The PDK used here is ASAP7 with modified .lib files: the timing, capacitance and power values were changed, while the .lef, .gds and wire RC files are unchanged. All results below are for the modified .lib, and differ from what the original PDK gives.

<file path="src/rtl/switch_arbiter_if.sv">
// Request/grant bundle between the requesters and the crossbar arbiter.
// The master side raises requests; the slave side (the arbiter) returns the grant.
interface switch_arbiter_if #(
    parameter int N    = 8,
    parameter int SELW = 3
);
    logic [N-1:0]    REQ;
    logic            DONE;
    logic [SELW-1:0] SEL;
    logic [N-1:0]    GNT;
    logic            VALID;
    logic            FORCED;

    modport master (output REQ, output DONE, input SEL, input GNT, input VALID, input FORCED);
    modport slave  (input REQ, input DONE, output SEL, output GNT, output VALID, output FORCED);
endinterface

</file>
<file path="src/rtl/switch_arbiter.sv">
// Round-robin arbiter driving the Switcher crossbar select: one grant per transaction,
// bounded by MAX_HOLD, followed by a one-cycle turnaround slot before the next grant.
module switch_arbiter #(
    parameter int N        = 8,
    parameter int SELW     = 3,
    parameter int MAX_HOLD = 16
) (
    input  logic             CLK,
    input  logic             RST_N,
    switch_arbiter_if.slave  bus
);
    localparam int CW = $clog2(MAX_HOLD + 1);

    typedef enum logic [1:0] {
        IDLE  = 2'd0,
        GRANT = 2'd1,
        TURN  = 2'd2
    } state_t;

    state_t          state_r;
    logic [SELW-1:0] ptr_r;
    logic [CW-1:0]   cnt_r;
    logic [SELW-1:0] sel_r;
    logic [N-1:0]    gnt_r;
    logic            valid_r;
    logic            forced_r;

    logic [SELW:0]   pick_s;
    logic            done_s;
    logic            drop_s;
    logic            limit_s;
    logic            release_s;

    // Returns {found, index} of the first set request scanning upward from ptr with wrap.
    function automatic logic [SELW:0] rr_pick(input logic [N-1:0] req, input logic [SELW-1:0] ptr);
        logic [SELW:0]   res;
        logic [SELW-1:0] idx;
        res = '0;
        for (int k = N - 1; k >= 0; k--) begin
            idx = SELW'((int'(ptr) + k) % N);
            if (req[idx]) begin
                res = {1'b1, idx};
            end else begin
                res = res;
            end
        end
        return res;
    endfunction

    // Winner selection and release-condition decode.
    always_comb begin
        pick_s    = rr_pick(bus.REQ, ptr_r);
        done_s    = bus.DONE;
        drop_s    = ~bus.REQ[sel_r];
        limit_s   = (cnt_r == CW'(MAX_HOLD - 1));
        release_s = done_s | drop_s | limit_s;
    end

    // Arbiter state machine with all outputs held in registers.
    always_ff @(posedge CLK or negedge RST_N) begin
        if (!RST_N) begin
            state_r  <= IDLE;
            ptr_r    <= '0;
            cnt_r    <= '0;
            sel_r    <= '0;
            gnt_r    <= '0;
            valid_r  <= 1'b0;
            forced_r <= 1'b0;
        end else begin
            case (state_r)
                IDLE: begin
                    forced_r <= 1'b0;
                    if (pick_s[SELW]) begin
                        state_r <= GRANT;
                        sel_r   <= pick_s[SELW-1:0];
                        gnt_r   <= {{(N-1){1'b0}}, 1'b1} << pick_s[SELW-1:0];
                        valid_r <= 1'b1;
                        cnt_r   <= '0;
                    end else begin
                        state_r <= IDLE;
                    end
                end
                GRANT: begin
                    cnt_r <= cnt_r + CW'(1);
                    if (release_s) begin
                        state_r  <= TURN;
                        valid_r  <= 1'b0;
                        gnt_r    <= '0;
                        ptr_r    <= (sel_r == SELW'(N - 1)) ? SELW'(0) : sel_r + SELW'(1);
                        // Only a pure timeout counts as forced; a coincident DONE or withdrawal does not.
                        forced_r <= limit_s & ~done_s & ~drop_s;
                    end else begin
                        state_r <= GRANT;
                    end
                end
                TURN: begin
                    forced_r <= 1'b0;
                    state_r  <= IDLE;
                end
                default: begin
                    state_r  <= IDLE;
                    valid_r  <= 1'b0;
                    gnt_r    <= '0;
                    forced_r <= 1'b0;
                end
            endcase
        end
    end

    assign bus.SEL    = sel_r;
    assign bus.GNT    = gnt_r;
    assign bus.VALID  = valid_r;
    assign bus.FORCED = forced_r;
endmodule
</file>
<file path="src/flat_wrapper.sv">
// flat-port wrapper written by rule: the top's interface ports become plain ports
module switch_arbiter_flat 
#(
    parameter int N        = 8,
    parameter int SELW     = 3,
    parameter int MAX_HOLD = 16
)
  (CLK, RST_N, bus_REQ, bus_DONE, bus_SEL, bus_GNT, bus_VALID, bus_FORCED);
  switch_arbiter_if #(.N(N), .SELW(SELW)) bus_i ();
  input  logic CLK;
  input  logic RST_N;
  input wire logic [$bits(bus_i.REQ)-1:0] bus_REQ;
  input wire logic [$bits(bus_i.DONE)-1:0] bus_DONE;
  output wire logic [$bits(bus_i.SEL)-1:0] bus_SEL;
  output wire logic [$bits(bus_i.GNT)-1:0] bus_GNT;
  output wire logic [$bits(bus_i.VALID)-1:0] bus_VALID;
  output wire logic [$bits(bus_i.FORCED)-1:0] bus_FORCED;
  assign bus_i.REQ = bus_REQ;
  assign bus_i.DONE = bus_DONE;
  assign bus_SEL = bus_i.SEL;
  assign bus_GNT = bus_i.GNT;
  assign bus_VALID = bus_i.VALID;
  assign bus_FORCED = bus_i.FORCED;
  switch_arbiter #(.N(N), .SELW(SELW), .MAX_HOLD(MAX_HOLD)) u_core (.CLK(CLK), .RST_N(RST_N), .bus(bus_i));
endmodule
</file>
<file path="config.mk">
export PLATFORM = asap7
export DESIGN_NAME = switch_arbiter_flat
export DESIGN_NICKNAME = d
export VERILOG_FILES = /design/src/rtl/switch_arbiter_if.sv /design/src/rtl/switch_arbiter.sv /design/src/flat_wrapper.sv
export SDC_FILE = /design/constraint.sdc
export NUM_CORES = 1
export LEC_CHECK = 0
export ABC_AREA = 1
export BUFFER_PORTS_ARGS = -buffer_cell BUFx2_ASAP7_75t_R
export CAP_MARGIN = 20
export CORE_MARGIN = 0.75
export CORE_UTILIZATION = 30
export CORNER = TC
export DETAILED_ROUTE_END_ITERATION = 6
export PLACE_DENSITY = 0.61
export SLEW_MARGIN = 20
export SYNTH_ARGS = -nofsm -noshare
export SYNTH_HDL_FRONTEND = slang
export SYNTH_SLANG_ARGS = --single-unit
export TC_NLDM_LIB_FILES = /design/modified/asap7sc7p5t_AO_RVT_TT_nldm_211120.lib /design/modified/asap7sc7p5t_INVBUF_RVT_TT_nldm_220122.lib /design/modified/asap7sc7p5t_OA_RVT_TT_nldm_211120.lib /design/modified/asap7sc7p5t_SIMPLE_RVT_TT_nldm_211120.lib /design/modified/asap7sc7p5t_SEQ_RVT_TT_nldm_220123.lib
</file>
<file path="constraint.sdc">
# times in ps, capacitances in fF
create_clock -name CLK -period 440 [get_ports CLK]
set_clock_uncertainty 15 [all_clocks]
set_input_delay 66 -clock CLK [delete_from_list [all_inputs] [get_ports CLK]]
set_output_delay 66 -clock CLK [all_outputs]
set_load 2 [all_outputs]
</file>
<file path="asap7_excerpts/config.mk">
# Some lines of asap7/config.mk
# The design's config.mk overrides what is set with ?=.
export DONT_USE_CELLS          = *x1p*_ASAP7* *xp*_ASAP7*
export DONT_USE_CELLS          += SDF* ICG*
export MIN_ROUTING_LAYER       ?= M2
export MIN_CLK_ROUTING_LAYER   ?= M4
export MAX_ROUTING_LAYER       ?= M7
</file>
<file path="asap7_excerpts/tech.lef">
# Some lines of asap7/lef/asap7_tech_1x_201209.lef
LAYER M2
  TYPE ROUTING ;
  DIRECTION HORIZONTAL ;
  WIDTH 0.018 ;
  PITCH 0.045 0.036 ;
END M2
LAYER M3
  TYPE ROUTING ;
  DIRECTION VERTICAL ;
  PITCH 0.036 ;
  WIDTH 0.018 ;
END M3
LAYER M4
  TYPE ROUTING ;
  DIRECTION HORIZONTAL ;
  PITCH 0.048 ;
  WIDTH 0.024 ;
END M4
LAYER M5
  TYPE ROUTING ;
  DIRECTION VERTICAL ;
  PITCH 0.048 ;
  WIDTH 0.024 ;
END M5
LAYER M6
  TYPE ROUTING ;
  DIRECTION HORIZONTAL ;
  PITCH 0.064 ;
  WIDTH 0.032 ;
END M6
LAYER M7
  TYPE ROUTING ;
  DIRECTION VERTICAL ;
  PITCH 0.064 ;
  WIDTH 0.032 ;
  TYPE ROUTING ;
  DIRECTION VERTICAL ;
END M7
# Some lines of asap7/lef/asap7sc7p5t_28_R_1x_220121a.lef
SITE asap7sc7p5t
  CLASS CORE ;
  SIZE 0.054 BY 0.270 ;
END asap7sc7p5t
</file>
<file path="asap7_excerpts/setRC.tcl">
# Some lines of asap7/setRC.tcl
# kohm/um and fF/um, for estimates until the routed wires are extracted.
set_layer_rc -layer M2 -resistance 4.62311E-02 -capacitance 1.84542E-01
set_layer_rc -layer M3 -resistance 3.63251E-02 -capacitance 1.53955E-01
set_layer_rc -layer M4 -resistance 2.03083E-02 -capacitance 1.89434E-01
set_layer_rc -layer M5 -resistance 1.93005E-02 -capacitance 1.71593E-01
set_layer_rc -layer M6 -resistance 1.18619E-02 -capacitance 1.76146E-01
set_layer_rc -layer M7 -resistance 1.25311E-02 -capacitance 1.47030E-01
set_wire_rc -signal -resistance 3.23151E-02 -capacitance 1.73323E-01
set_wire_rc -clock -resistance 5.13971E-02 -capacitance 1.44549E-01
</file>
<file path="asap7_excerpts/modified/cells.lib">
/* modified .lib: these are not the original PDK's values */
/* Excerpt of the modified library that the flow read. Cells: for some kinds of gate, the type with
   the most instances after synthesis of the first run. It also covers part of the worst setup path
   after layout of the first run. Some of that path's arcs have their delay table, with only the
   index points near the path's slews and loads. Of an arc's conditions, only those that set its
   delay on the path are kept. Further tables are examples, with their first few index points only.
   Units and nominal conditions, the same in each file, are given once. Everything else is left out.
   */
/* /design/modified/asap7sc7p5t_AO_RVT_TT_nldm_211120.lib (modified) */
library (asap7sc7p5t_AO_RVT_TT_nldm_211120) {
  delay_model : table_lookup;
  capacitive_load_unit (1,ff);
  leakage_power_unit : "1pW";
  time_unit : "1ps";
  voltage_unit : "1V";
  nom_voltage : 0.7;
  lu_table_template (delay_template_7x7_x1) {
    variable_1 : input_net_transition;
    variable_2 : total_output_net_capacitance;
  }
  cell (AO21x1_ASAP7_75t_R) {
    area : 0.08748;
    leakage_power () {
      value : 133.466;
    }
    pin (Y) {
      direction : output;
      function : "(A1 * A2) + (B)";
      max_capacitance : 46.08;
      timing () {
        related_pin : "A2";
        timing_sense : positive_unate;
        timing_type : combinational;
        cell_rise (delay_template_7x7_x1) {
          index_1 ("20, 40");
          index_2 ("1.44, 2.88, 5.76");
          values ( \
            "34.553, 43.0589, 59.2763", \
            "40.3307, 49.0542, 65.3817" \
          );
        }
      }
    }
    pin (A1) {
      direction : input;
      capacitance : 0.472621;
    }
    pin (A2) {
      direction : input;
      capacitance : 0.484517;
    }
    pin (B) {
      direction : input;
      capacitance : 0.485126;
    }
  }
}
/* /design/modified/asap7sc7p5t_INVBUF_RVT_TT_nldm_220122.lib (modified) */
library (asap7sc7p5t_INVBUF_RVT_TT_nldm_211120) {
  lu_table_template (delay_template_7x7_x1) {
    variable_1 : input_net_transition;
    variable_2 : total_output_net_capacitance;
  }
  cell (BUFx6f_ASAP7_75t_R) {
    area : 0.1458;
    leakage_power () {
      value : 360.159;
    }
    pin (Y) {
      direction : output;
      function : "A";
      max_capacitance : 184.32;
      timing () {
        related_pin : "A";
        timing_sense : positive_unate;
        timing_type : combinational;
        cell_fall (delay_template_7x7_x1) {
          index_1 ("40, 80");
          index_2 ("2.88, 5.76");
          values ( \
            "35.1831, 38.187", \
            "45.8963, 49.1662" \
          );
        }
      }
    }
    pin (A) {
      direction : input;
      capacitance : 1.32316;
    }
  }
  cell (INVx1_ASAP7_75t_R) {
    area : 0.04374;
    leakage_power () {
      value : 55.7631;
    }
    pin (Y) {
      direction : output;
      function : "!A";
      max_capacitance : 46.08;
      timing () {
        related_pin : "A";
        timing_sense : negative_unate;
        timing_type : combinational;
        cell_rise (delay_template_7x7_x1) {
          index_1 ("5, 10");
          index_2 ("0.72, 1.44, 2.88");
          values ( \
            "9.39372, 13.3841, 21.1827", \
            "11.8311, 15.7976, 23.5455" \
          );
        }
      }
    }
    pin (A) {
      direction : input;
      capacitance : 0.557935;
    }
  }
}
/* /design/modified/asap7sc7p5t_OA_RVT_TT_nldm_211120.lib (modified) */
library (asap7sc7p5t_OA_RVT_TT_nldm_211120) {
  lu_table_template (delay_template_7x7_x1) {
    variable_1 : input_net_transition;
    variable_2 : total_output_net_capacitance;
  }
  power_lut_template (power_template_7x7_x1) {
    variable_1 : input_transition_time;
    variable_2 : total_output_net_capacitance;
  }
  cell (OAI21x1_ASAP7_75t_R) {
    area : 0.11664;
    leakage_power () {
      value : 140.085;
    }
    pin (Y) {
      direction : output;
      function : "(!A1 * !A2) + (!B)";
      max_capacitance : 46.08;
      timing () {
        related_pin : "B";
        timing_sense : negative_unate;
        timing_type : combinational;
        when : "(!A1 * A2)";
        cell_rise (delay_template_7x7_x1) {
          index_1 ("20, 40");
          index_2 ("0.72, 1.44");
          values ( \
            "10.3622, 12.6448", \
            "13.7842, 17.0361" \
          );
        }
      }
      internal_power () {
        related_pin : "B";
        when : "(!A1 * A2)";
        rise_power (power_template_7x7_x1) {
          index_1 ("5, 10");
          index_2 ("0.72, 1.44");
          values ( \
            "0.43522, 0.439895", \
            "0.422543, 0.431009" \
          );
        }
      }
    }
    pin (A1) {
      direction : input;
      capacitance : 1.17914;
    }
    pin (A2) {
      direction : input;
      capacitance : 1.00965;
    }
    pin (B) {
      direction : input;
      capacitance : 1.32573;
    }
  }
}
/* /design/modified/asap7sc7p5t_SIMPLE_RVT_TT_nldm_211120.lib (modified) */
library (asap7sc7p5t_SIMPLE_RVT_TT_nldm_211120) {
  lu_table_template (delay_template_7x7_x1) {
    variable_1 : input_net_transition;
    variable_2 : total_output_net_capacitance;
  }
  power_lut_template (power_template_7x7_x1) {
    variable_1 : input_transition_time;
    variable_2 : total_output_net_capacitance;
  }
  cell (AND2x2_ASAP7_75t_R) {
    area : 0.08748;
    leakage_power () {
      value : 103.352;
    }
    pin (Y) {
      direction : output;
      function : "(A * B)";
      max_capacitance : 92.16;
    }
    pin (A) {
      direction : input;
      capacitance : 0.449493;
    }
    pin (B) {
      direction : input;
      capacitance : 0.489479;
    }
  }
  cell (AND2x4_ASAP7_75t_R) {
    area : 0.1458;
    pin (Y) {
      direction : output;
      function : "(A * B)";
      max_capacitance : 184.32;
      timing () {
        related_pin : "A";
        timing_sense : positive_unate;
        timing_type : combinational;
        cell_rise (delay_template_7x7_x1) {
          index_1 ("20, 40, 80");
          index_2 ("5.76, 11.52");
          values ( \
            "26.1256, 32.4097", \
            "29.9718, 36.3177", \
            "35.4162, 41.8738" \
          );
        }
      }
    }
    pin (A) {
      direction : input;
      capacitance : 0.951223;
    }
    pin (B) {
      direction : input;
      capacitance : 0.917368;
    }
  }
  cell (NAND2x1_ASAP7_75t_R) {
    area : 0.08748;
    leakage_power () {
      value : 101.271;
    }
    pin (Y) {
      direction : output;
      function : "(!A) + (!B)";
      max_capacitance : 46.08;
      timing () {
        related_pin : "B";
        timing_sense : negative_unate;
        timing_type : combinational;
        cell_rise (delay_template_7x7_x1) {
          index_1 ("10, 20, 40, 80");
          index_2 ("1.44, 2.88, 5.76");
          values ( \
            "15.5389, 22.4699, 36.0988", \
            "19.8003, 26.7288, 40.2975", \
            "26.5645, 35.2657, 49.3431", \
            "36.2219, 48.0095, 65.9413" \
          );
        }
      }
      internal_power () {
        related_pin : "B";
        rise_power (power_template_7x7_x1) {
          index_1 ("5, 10, 20");
          index_2 ("0.72, 1.44");
          values ( \
            "0.281148, 0.292332", \
            "0.270087, 0.27885", \
            "0.259145, 0.265813" \
          );
        }
      }
    }
    pin (A) {
      direction : input;
      capacitance : 0.841656;
    }
    pin (B) {
      direction : input;
      capacitance : 0.841781;
    }
  }
  cell (NOR2x1_ASAP7_75t_R) {
    area : 0.08748;
    leakage_power () {
      value : 44.3139;
    }
    pin (Y) {
      direction : output;
      function : "(!A * !B)";
      max_capacitance : 46.08;
      timing () {
        related_pin : "A";
        timing_sense : negative_unate;
        timing_type : combinational;
        cell_rise (delay_template_7x7_x1) {
          index_1 ("10, 20, 40");
          index_2 ("0.72, 1.44");
          values ( \
            "14.1242, 17.8276", \
            "17.2507, 21.3716", \
            "21.4198, 26.3839" \
          );
        }
      }
    }
    pin (A) {
      direction : input;
      capacitance : 0.851156;
    }
    pin (B) {
      direction : input;
      capacitance : 0.864603;
    }
  }
  cell (OR3x1_ASAP7_75t_R) {
    area : 0.08748;
    leakage_power () {
      value : 73.102;
    }
    pin (Y) {
      direction : output;
      function : "(A) + (B) + (C)";
      max_capacitance : 46.08;
    }
    pin (A) {
      direction : input;
      capacitance : 0.656575;
    }
    pin (B) {
      direction : input;
      capacitance : 0.613899;
    }
    pin (C) {
      direction : input;
      capacitance : 0.614216;
    }
  }
  cell (OR4x1_ASAP7_75t_R) {
    area : 0.10206;
    pin (Y) {
      direction : output;
      function : "(A) + (B) + (C) + (D)";
      max_capacitance : 46.08;
      timing () {
        related_pin : "A";
        timing_sense : positive_unate;
        timing_type : combinational;
        cell_fall (delay_template_7x7_x1) {
          index_1 ("10, 20, 40, 80");
          index_2 ("0.72, 1.44, 2.88");
          values ( \
            "41.6568, 46.866, 55.3276", \
            "44.6395, 49.8602, 58.2883", \
            "51.9772, 57.161, 65.5231", \
            "63.1588, 68.4858, 77.4102" \
          );
        }
      }
    }
    pin (A) {
      direction : input;
      capacitance : 0.661754;
    }
    pin (B) {
      direction : input;
      capacitance : 0.612559;
    }
    pin (C) {
      direction : input;
      capacitance : 0.608032;
    }
    pin (D) {
      direction : input;
      capacitance : 0.629628;
    }
  }
  cell (TIEHIx1_ASAP7_75t_R) {
    area : 0.04374;
    leakage_power () {
      value : 0.727771;
    }
    pin (H) {
      direction : output;
      function : "1";
    }
  }
  cell (XOR2x2_ASAP7_75t_R) {
    area : 0.16038;
    leakage_power () {
      value : 210.58;
    }
    pin (Y) {
      direction : output;
      function : "(A * !B) + (!A * B)";
      max_capacitance : 92.16;
      timing () {
        related_pin : "A";
        timing_sense : positive_unate;
        timing_type : combinational;
        when : "!B";
        cell_fall (delay_template_7x7_x1) {
          index_1 ("10, 20");
          index_2 ("1.44, 2.88, 5.76");
          values ( \
            "33.9036, 38.3609, 45.6303", \
            "37.8384, 42.282, 49.553" \
          );
        }
      }
    }
    pin (A) {
      direction : input;
      capacitance : 0.755086;
    }
    pin (B) {
      direction : input;
      capacitance : 0.797065;
    }
  }
}
/* /design/modified/asap7sc7p5t_SEQ_RVT_TT_nldm_220123.lib (modified) */
library (asap7sc7p5t_SEQ_RVT_TT_nldm_220123) {
  lu_table_template (delay_template_7x7) {
    variable_1 : input_net_transition;
    variable_2 : total_output_net_capacitance;
  }
  power_lut_template (passive_power_template_7x1) {
    variable_1 : input_transition_time;
  }
  cell (DFFASRHQNx1_ASAP7_75t_R) {
    area : 0.37908;
    leakage_power () {
      value : 331.838;
    }
    pin (QN) {
      direction : output;
      function : "IQN";
      max_capacitance : 46.08;
      timing () {
        related_pin : "CLK";
        timing_sense : non_unate;
        timing_type : rising_edge;
        cell_fall (delay_template_7x7) {
          index_1 ("20, 40, 80");
          index_2 ("2.88, 5.76");
          values ( \
            "73.7523, 87.4525", \
            "79.5334, 93.2376", \
            "87.9186, 101.627" \
          );
        }
      }
    }
    pin (CLK) {
      direction : input;
      capacitance : 0.398093;
      internal_power () {
        when : "(!D * !RESETN * !SETN * !QN)";
        rise_power (passive_power_template_7x1) {
          index_1 ("5, 10, 20");
          values ( \
            "0.344448, 0.340699, 0.334404" \
          );
        }
      }
    }
    pin (D) {
      direction : input;
      capacitance : 0.483044;
    }
    pin (RESETN) {
      direction : input;
      capacitance : 0.636219;
    }
    pin (SETN) {
      direction : input;
      capacitance : 0.928327;
    }
    ff (IQN,IQNN) {
      clear : "!SETN";
      clocked_on : "CLK";
      next_state : "!D";
      preset : "!RESETN";
    }
  }
}
</file>
The following results are with the modified .lib, not the original.
## After elaboration in Yosys (flattened, before gate mapping)

Cells that the tools add are included.

| word-level totals | value |
|---|---|
| flip-flop bits (word level) | 23 |
| output and inout bits | 13 |
| word-level logic and storage cells | 85 |
| input bits | 11 |

| operators by class | value |
|---|---|
| $lt $le $gt $ge | 9 |
| bitwise logic cells | 7 |
| shifts and indexed selects | 1 |
| eq/ne operators | 6 |
| reduce and logical (&&, ||, !) cells | 6 |
| multiplexer cells | 40 |
| add/subtract/negate cells | 9 |

Operator list:

| cell | count |
|---|---|
| $lt A3 B4 Y1 const B | 9 |
| $mux W4 | 8 |
| $bmux W1 S3 | 9 |
| $pmux W8 S3 | 1 |
| $mux W8 | 2 |
| $mux W1 | 14 |
| $add A3 B3 Y3 const B | 4 |
| $pmux W5 S2 | 1 |
| $shl A1 B3 Y8 const A | 1 |
| $add A3 B1 Y3 const B | 2 |
| $add A3 B2 Y3 const B | 2 |
| $reduce_and A2 Y1 | 3 |
| $add A5 B1 Y5 const B | 1 |
| $eq A5 B4 Y1 const B | 1 |
| $mux W5 | 1 |
| $ne A2 B1 Y1 const B | 2 |
| $pmux W2 S2 | 1 |
| $eq A3 B3 Y1 const B | 1 |
| $mux W3 | 1 |
| $not A1 Y1 | 3 |
| $pmux W1 S3 | 1 |
| $reduce_and A3 Y1 | 1 |
| $and A1 B1 Y1 | 2 |
| $eq A2 B1 Y1 const B | 1 |
| 5 further kinds | 6 |

## Longest topological paths before layout

Gate-level depths: netlist of the first run.

| logic depth | value |
|---|---|
| depth in word-level cells | 14 |
| mapped depth | 14 |
| gate-level depth less buffers | 14 |

## Worst setup path after synthesis of the first run

OpenSTA, ideal clock, no wires.

| timing path | value |
|---|---|
| path type | register -> register |
| from | register u_core.ptr_r[0] |
| to | register u_core.cnt_r[3] |
| clock period less this slack | 458.9 ps |
| cell stages (with the launch flop) | 13 |
| data required time | 396.9 ps |
| setup time | 28.1 ps |
| buffers on the path | 2 |
| path slack | -18.9 ps |
| arrival time | 415.7 ps |
| path through | DFFASRHQNx1 -> BUFx6f -> XNOR2x1 -> NAND2x1 -> AOI21x1 -> NOR2x2 -> NAND2x1 -> OR3x1 -> NOR2x1 -> AND2x4 -> BUFx12f -> NOR2x2 -> AOI21x1 |

| between the ends | value |
|---|---|
| word-level cells in the longest chain between the ends | 13 |
| elaborated cells between the ends (all ways) | 33 |
| those cells by class | add/sub: 7; eq/ne: 1; mux: 24; reduce/logical: 1 |

RTL lines:

| element | RTL line | source |
|---|---|---|
| start, declared | switch_arbiter.sv:21 | `logic [SELW-1:0] ptr_r;` |
| start signal, assigned | switch_arbiter.sv:89 | `ptr_r <= (sel_r == SELW'(N - 1)) ? SELW'(0) : sel_r + SELW'(1);` |
| $add A3 B3 Y3 | switch_arbiter.sv:40 | `idx = SELW'((int'(ptr) + k) % N);` |
| $bmux W1 S3 | switch_arbiter.sv:41 | `if (req[idx]) begin` |
| $mux W1 (not written as such) | switch_arbiter.sv:41 |  |
| $mux W4 (7 in a row) | switch_arbiter.sv:41 |  |
| $mux W4 * | switch_arbiter.sv:41 |  |
| $ne A2 B1 Y1 (no line) * | - |  |
| $reduce_and A2 Y1 (no line) * | - |  |
| end signal, assigned | switch_arbiter.sv:84 | `cnt_r <= cnt_r + CW'(1);` |
| end, declared | switch_arbiter.sv:22 | `logic [CW-1:0] cnt_r;` |

Every way passes the cells marked *; elsewhere a longest branch is shown, timed or not. The select of a mux whose other input is x is not followed.
A chain may end at the register's enable or synchronous reset.

## Final worst setup path of the first run

| timing path | value |
|---|---|
| from | register u_core.ptr_r[0] |
| to | register u_core.gnt_r[7] (netlist: u_core.bus.GNT[7]) |

| between the ends | value |
|---|---|
| word-level cells in the longest chain between the ends | 14 |
| elaborated cells between the ends (all ways) | 36 |
| those cells by class | add/sub: 7; eq/ne: 1; shift: 1; mux: 26; reduce/logical: 1 |

RTL lines:

| element | RTL line | source |
|---|---|---|
| $add A3 B3 Y3 | switch_arbiter.sv:40 |  |
| $bmux W1 S3 | switch_arbiter.sv:41 |  |
| $mux W1 (not written as such) | switch_arbiter.sv:41 |  |
| $mux W4 (7 in a row) | switch_arbiter.sv:41 |  |
| $mux W4 * | switch_arbiter.sv:41 |  |
| $shl A1 B3 Y8 | switch_arbiter.sv:76 | `gnt_r <= {{(N-1){1'b0}}, 1'b1} << pick_s[SELW-1:0];` |
| $mux W8 | switch_arbiter.sv:73 | `if (pick_s[SELW]) begin` |
| $pmux W8 S3 | switch_arbiter.sv:70 | `case (state_r)` |
| end signal, assigned | switch_arbiter.sv:76 |  |
| end, declared | switch_arbiter.sv:24 | `logic [N-1:0] gnt_r;` |

Marked as above.

## Use of the excerpt's cells after synthesis of the first run

Instances and area:

| cell | count | area (um^2) |
|---|---|---|
| OAI21x1 | 51 | 5.949 |
| NAND2x1 | 35 | 3.062 |
| INVx1 | 33 | 1.443 |
| DFFASRHQNx1 | 23 | 8.719 |
| AND2x2 | 22 | 1.925 |
| AO21x1 | 20 | 1.750 |
| NOR2x1 | 14 | 1.225 |
| XOR2x2 | 5 | 0.802 |
| OR3x1 | 5 | 0.437 |
| BUFx6f | 3 | 0.437 |
| AND2x4 | 1 | 0.146 |
| OR4x1 | 1 | 0.102 |
| TIEHIx1 | 1 | 0.044 |
| other types (14) | 43 | 4.738 |
| all cells | 257 | 30.778 |

## Cell delays on the worst setup path of the routed design of the first run

With extracted wires. A load is pins plus wire; the timer also models wire resistance, so a delay can differ from the table's value at that load.

| start of the path | value |
|---|---|
| path type | register -> register |
| launch clock arrival | 61.8 ps |

Arcs:

| cell | arc | edges | input wire delay (ps) | input slew (ps) | load capacitance (fF) | arc delay (ps) |
|---|---|---|---|---|---|---|
| DFFASRHQNx1 | CLK to QN | rise to fall | 0.0 | 43.9 | 5.71 | 93.5 |
| BUFx6f | A to Y | fall to fall | 0.4 | 58.8 | 4.96 | 42.3 |
| XOR2x2 | A to Y | fall to fall | 0.2 | 16.1 | 4.24 | 44.0 |
| NAND2x1 | B to Y | fall to rise | 0.3 | 28.6 | 1.55 | 23.3 |
| AO21x1 | A2 to Y | rise to rise | 0.1 | 25.8 | 1.80 | 38.3 |
| NAND2x1 | A to Y | rise to fall | 0.1 | 29.2 | 3.67 | 25.5 |
| OR4x1 | A to Y | fall to fall | 0.4 | 35.6 | 2.20 | 59.8 |
| NOR2x1 | A to Y | fall to rise | 0.2 | 32.0 | 0.99 | 21.5 |
| AND2x4 | A to Y | rise to rise | 0.1 | 23.1 | 8.10 | 28.8 |
| BUFx6f | A to Y | rise to rise | 1.1 | 24.2 | 3.77 | 27.7 |
| OAI21x1 | A1 to Y | rise to fall | 0.2 | 13.2 | 1.60 | 12.4 |
| OAI21x1 | B to Y | fall to rise | 0.2 | 20.8 | 0.59 | 10.1 |

| at the end point | value |
|---|---|
| arrival time | 492.3 ps |
| data required time | 468.0 ps |
| path slack | -24.3 ps |

The following results are with the modified .lib, not the original.
==> results of run 1 <==
## state kept, by name (all words and copies together) (netlist names)
| signal | count |
|---|---|
| u_core.cnt_r | 5 |
| u_core.bus.FORCED | 1 |
| u_core.ptr_r | 3 |
| u_core.bus.VALID | 1 |
| u_core.bus.GNT | 8 |
| u_core.bus.SEL | 3 |
| u_core.state_r | 2 |
## per-stage QoR
step                      cells  util, %  TNS (ps)
final                       415     39.0      -319
after global routing        415     39.0      -598
after CTS                   415     38.9      -274
after detailed placement    403     37.6      -173
after global placement      403     37.6      -126
after floorplan             279        -     -51.0
## path summary, 6_finish.rpt
| path | start | end | slack (ps) | depth (start not counted) |
|---|---|---|---|---|
| setup / recovery | u_core.ptr_r[0]$_DFFE_PN0P_ | u_core.bus.GNT[7]$_DFFE_PN0P_ | -24 | 11 |
| hold / removal | RST_N | u_core.bus.GNT[4]$_DFFE_PN0P_ | 1 | 1 |
| setup reg to reg | u_core.ptr_r[0]$_DFFE_PN0P_ | u_core.bus.GNT[7]$_DFFE_PN0P_ | -24 | 11 |
| hold reg to reg | u_core.cnt_r[4]$_DFFE_PN0P_ | u_core.cnt_r[4]$_DFFE_PN0P_ | 44 | 1 |
| max in group asynchronous | RST_N | u_core.cnt_r[3]$_DFFE_PN0P_ | 380 | 1 |
| min in group CLK | u_core.cnt_r[4]$_DFFE_PN0P_ | u_core.cnt_r[4]$_DFFE_PN0P_ | 44 | 1 |
## cell type report
cell class	count	area share (%)
timing repair buffer	64	14.7
clock buffer	3	0.556
sequential	23	22.2
multi-input combinational	189	49.8
tap	74	5.49
clock inverter	1	0.111
inverter	38	4.56
tie	23	2.56
## layout by cell type, fill, tap and decap left out
cell	count
NOR2x1	14
AND2x2	21
AO21x1	20
TIEHIx1	23
AOI21x1	10
NAND2x1	32
OA21x2	11
OR2x2	3
AND2x4	2
OR4x1	1
INVx3	2
INVx2	5
BUFx2	26
INVx1	32
NOR2x2	3
BUFx3	32
AND3x1	3
XOR2x2	5
AND4x1	1
XNOR2x1	2
NAND2x2	4
OA211x2	1
BUFx6f	9
OAI21x1	51
OR3x1	5
DFFASRHQNx1	23
## worst max-delay path, stage by stage (launching register included)
cell	delay, ps
DFFASRHQNx1	94
BUFx6f	42
XOR2x2	44
NAND2x1	23
AO21x1	38
NAND2x1	25
OR4x1	60
NOR2x1	21
AND2x4	29
BUFx6f	28
OAI21x1	12
OAI21x1	10
## metal layers
layer / track usage (%) / up-vias / routed length (um)
M7: 0 / - / 0
M1: - / 974 / -
M3: 11.1 / 98 / 287
M6: 0 / 0 / 0
M5: 0.552 / 0 / 7
M2: 14.0 / 1214 / 249
M4: 1.21 / 9 / 39
## kinds of logic after synthesis
| logic type | after synthesis |
|---|---|
| AO/OA/AOI/OAI | 93 |
| XOR/XNOR | 7 |
| buffers and inverters | 44 |
| flip-flops | 23 |
| other | 1 |
| AND/OR/NAND/NOR | 89 |
## what timing repair did
action / CTS / global route
cloned: 3 / 0
setup buffers: 5 / 0
resized for setup: 9 / 3
pin swaps: 6 / 9
setup endpoints to repair: 15 / 18
==> results.toml, run 1 <==
[place]
placed_area_um2 = 38.0
port_buffers = 23
gp_congestion = 0.578
dp_hpwl_um = 500
dp_slack_ps = -19.1

[final_layout]
regArea_um2 = 8.72
fin_area_um2 = 39.3
antenna_cells = 0
multi_input_area_um2 = 19.6
syn_to_final_growth_pct = 27.8
fillers = 529
drive_gt1_share_pct = 36.4
final_nets = 353

[critical_path]
startpoint_type = "flop"
path_max_fanout = 5
end_kind = "flop"
required_ps = 468
cp.arrival_ps = 492
crit_type = "flop to flop"

[yosys]
postSynthAreaPerCell_um2 = 0.120
synth_xor_xnor_area_share_pct = 3.74
synthCells = 257
synthSimpleGateAreaFrac_pct = 26.3
synth_comb_area_leader = "compound AO/OA/AOI/OAI gates"
yosysWarnings = 1
synth_cell_types = 27
yosysTopAreaCellShare_pct = 28.3
async_reset_ff_share_pct = 100
ys_seq_elements = 23
synth-seq-area-share_pct = 28.3
synthFlopType = "DFFASRHQNx1"
yosys.cell_count.top_type = "OAI21x1"
netlist_top_cells_area = "DFFASRHQNx1 (28%), OAI21x1 (19%), NAND2x1 (9.9%)"
synth_compound_area_share_pct = 32.8
netlist_area_um2 = 30.8
yosysTopAreaCell = "DFFASRHQNx1"
synthTopCellsByCount = "OAI21x1 (51), NAND2x1 (35), INVx1 (33)"
synthAdderAreaFrac_pct = 0

[drt]
drc = 0
wire_per_inst_um = 1.40
vias = 2295
wl_um = 583
first_pass_iters = 4
vias_per_cell = 5.53
ant_nets = 0
drtIter0Drc = 69

[timing]
tightest_slew_ps = 114
max_slew_margin_pct = 64.4
whs_ps = 1.08
setup_viol = 16
rsz0062_at_grt = "yes"
fin_crit_sh_pct = 106
final-max-slew-violation-count = 0
hold_viol = 0
fin_crit_ps = 464
timing.fmax_ghz = 2.15
timing.final.ws_setup_ps = -24.3

[floorplan]
rows = 37
num_io_pins = 24
fp.coreArea_um2 = 101
die-height_um = 11.6
die-area_um2 = 135
start_util_pct = 30.5
fp.dieW_um = 11.6

[clocking]
cts.sinks = 23
numCtsBuffers = 3
htree_levels = 1
root_buffer = "BUFx2"
cts_tree = "built"
cts_buffer_depth = 2
path_clk_slew_ps = 44
ctsHoldBuffers = 0
insertion_delay_ps = 62

[outcome]
status = "finished, violations left"
violations = "setup timing"

[global_route]
first_global_vias = 2206
grt_pass1_wl_um = 995
grtUsageTotal_pct = 5.54
grt_start_max_net_pins = 24
gr-total-overflow = 0

[hold_path]
worst_hold_path_type = "primary input to asynchronous set/reset pin"

[flow_run]
cap_violations = 0
Power of run 1 is left out: the tool's default activity adds up to more than one toggle a clock period on the data nets, which glitch-free logic cannot reach.
==> run 2: changes to the inputs <==
==> constraint.sdc (replaced) <==
# times in ps, capacitances in fF
create_clock -name CLK -period 440 [get_ports CLK]
set_clock_uncertainty 15 [all_clocks]
set_input_delay 66 -clock CLK [delete_from_list [all_inputs] [get_ports CLK]]
set_output_delay 66 -clock CLK [all_outputs]
set_load 10 [all_outputs]
The following results are with the modified .lib, not the original.
==> run 2 against run 1 <==
  * The flow still finishes with violations (setup timing)
  * Cell count shrank 1.7%
  * Cell area shrank 1.1%
  * Critical path type unchanged
  * Hold slack lost 0.26 ps
  * Via count grew 1.1%
  * Non-clock buffer count shrank 7
  * Worst setup slack gained 7.3 ps
==> results.toml, run 2 (same netlist as run 1, synthesis figures left out) <==
[outcome]
status = "finished, violations left"
violations = "setup timing"

[clocking]
cts.sinks = 23
path_clk_slew_ps = 45
insertion_delay_ps = 62
numCtsBuffers = 3
cts_buffer_depth = 2
root_buffer = "BUFx2"
cts_tree = "built"
htree_levels = 1

[floorplan]
start_util_pct = 30.5
fp.dieW_um = 11.6
die-area_um2 = 135
fp.coreArea_um2 = 101
die-height_um = 11.6
num_io_pins = 24
rows = 37

[timing]
timing.final.ws_setup_ps = -17.0
setup_viol = 17
fin_crit_sh_pct = 104
tightest_slew_ps = 114
rsz0062_at_grt = "yes"
max_slew_margin_pct = 64.5
timing.fmax_ghz = 2.19
hold_viol = 0
fin_crit_ps = 457
final-max-slew-violation-count = 0

[critical_path]
path_cells = "BUFx6f -> XOR2x2 -> NAND2x1 -> AO21x1 -> NAND2x1 -> OR4x1 -> OAI21x1 -> BUFx6f -> AND2x2 -> AO21x1"
startpoint_type = "flop"
end_kind = "flop"
cp.arrival_ps = 490
critPathSlowestCell = "DFFASRHQNx1"
slowest_delay_ps = 92
path_max_fanout = 5
crit_type = "flop to flop"
required_ps = 473

[place]
dp_hpwl_um = 509
gp_congestion = 0.598
port_buffers = 23
dp_slack_ps = -17.3

[global_route]
first_global_vias = 2233
grt_start_max_net_pins = 24
grt_pass1_wl_mm = 1.00
grtUsageTotal_pct = 5.55
gr-total-overflow = 0

[drt]
first_pass_iters = 4
vias_per_cell = 5.69
wl_um = 589
drtIter0Drc = 55
wire_per_inst_um = 1.44
drc = 0
ant_nets = 0
vias = 2321

[final_layout]
final_nets = 346
antenna_cells = 0
final_common_cell = "OAI21x1"
final_cell_mix = "OAI21x1 (51), NAND2x1 (32), INVx1 (30)"
largest_reg_flops = 8
syn_to_final_growth_pct = 26.4
fillers = 537
drive_gt1_share_pct = 35.6

[flow_run]
cap_violations = 0

[hold_path]
worst_hold_path_type = "primary input to asynchronous set/reset pin"
==> run 2: cell count changes in the layout (fill, tap and decap cells not counted), sizes merged <==
cell and change:
BUF -7
==> run 2: final timing paths <==
path                                                   from                       endpoint  slack (ps)  cells after the start
min in group CLK                u_core.cnt_r[2]$_DFFE_PN0P_    u_core.cnt_r[2]$_DFFE_PN0P_          44                      1
max in group asynchronous                             RST_N    u_core.state_r[0]$_DFF_PN0_         380                      1
worst max register to register  u_core.ptr_r[0]$_DFFE_PN0P_  u_core.bus.SEL[0]$_DFFE_PN0P_         -17                     10
worst max-delay path            u_core.ptr_r[0]$_DFFE_PN0P_  u_core.bus.SEL[0]$_DFFE_PN0P_         -17                     10
worst min register to register  u_core.cnt_r[2]$_DFFE_PN0P_    u_core.cnt_r[2]$_DFFE_PN0P_          44                      1
worst min-delay path                                  RST_N  u_core.bus.GNT[5]$_DFFE_PN0P_         0.8                      1
==> run 2: layout make-up <==
cell class	instances	area [um^2]	area share, %
inverter	38	1.84	4.72
clock inverter	1	0.0437	0.112
multi-input combinational	189	19.7	50.6
sequential	23	8.72	22.4
tie	23	1.01	2.59
clock buffer	3	0.219	0.562
timing repair buffer	57	5.23	13.5
tap	74	2.16	5.55
==> run 2: layer usage <==
metal | global-route usage (%) | routed length (um) | share of wire [%] | vias up
M3 | 11.2 | 291 | 49 | 80
M5 | 0.614 | 7 | 1.2 | 0
M6 | 0 | 0 | 0 | 0
M4 | 1.12 | 40 | 6.8 | 8
M1 | - | - | - | 958
M7 | 0 | 0 | 0 | -
M2 | 14.0 | 249 | 42 | 1275
==> run 2: critical path, delay by kind of cell (launching register included) <==
kind	cells	cell delay, ps
buf+inv	2	73
xor+xnor	1	43
compound gates	3	88
flops	1	92
simple gates	4	129
==> run 2: through the flow <==
step	utilization, %	setup TNS, ps	area (um^2)	std cells	hold slack (ps)
6_report	38.6	-214	38.9	408	0.819
5_1_grt	38.6	-463	38.9	408	0.763
4_1_cts	38.2	-198	38.5	407	1.98
3_5_place_dp	37.5	-193	37.8	400	46.4
3_3_place_gp	37.5	-65.0	37.8	400	45.0
2_1_floorplan	-	-63.3	31.8	279	29.4
==> run 2: what timing repair did <==
action / in CTS / in global routing
setup endpoints to repair: 16 / 18
cloned: 1 / 0
setup buffers: 2 / 1
resized for setup: 5 / 6
pin swaps: 5 / 14
hold buffers: 0 / 0
Power of run 2 is left out for the same reason.
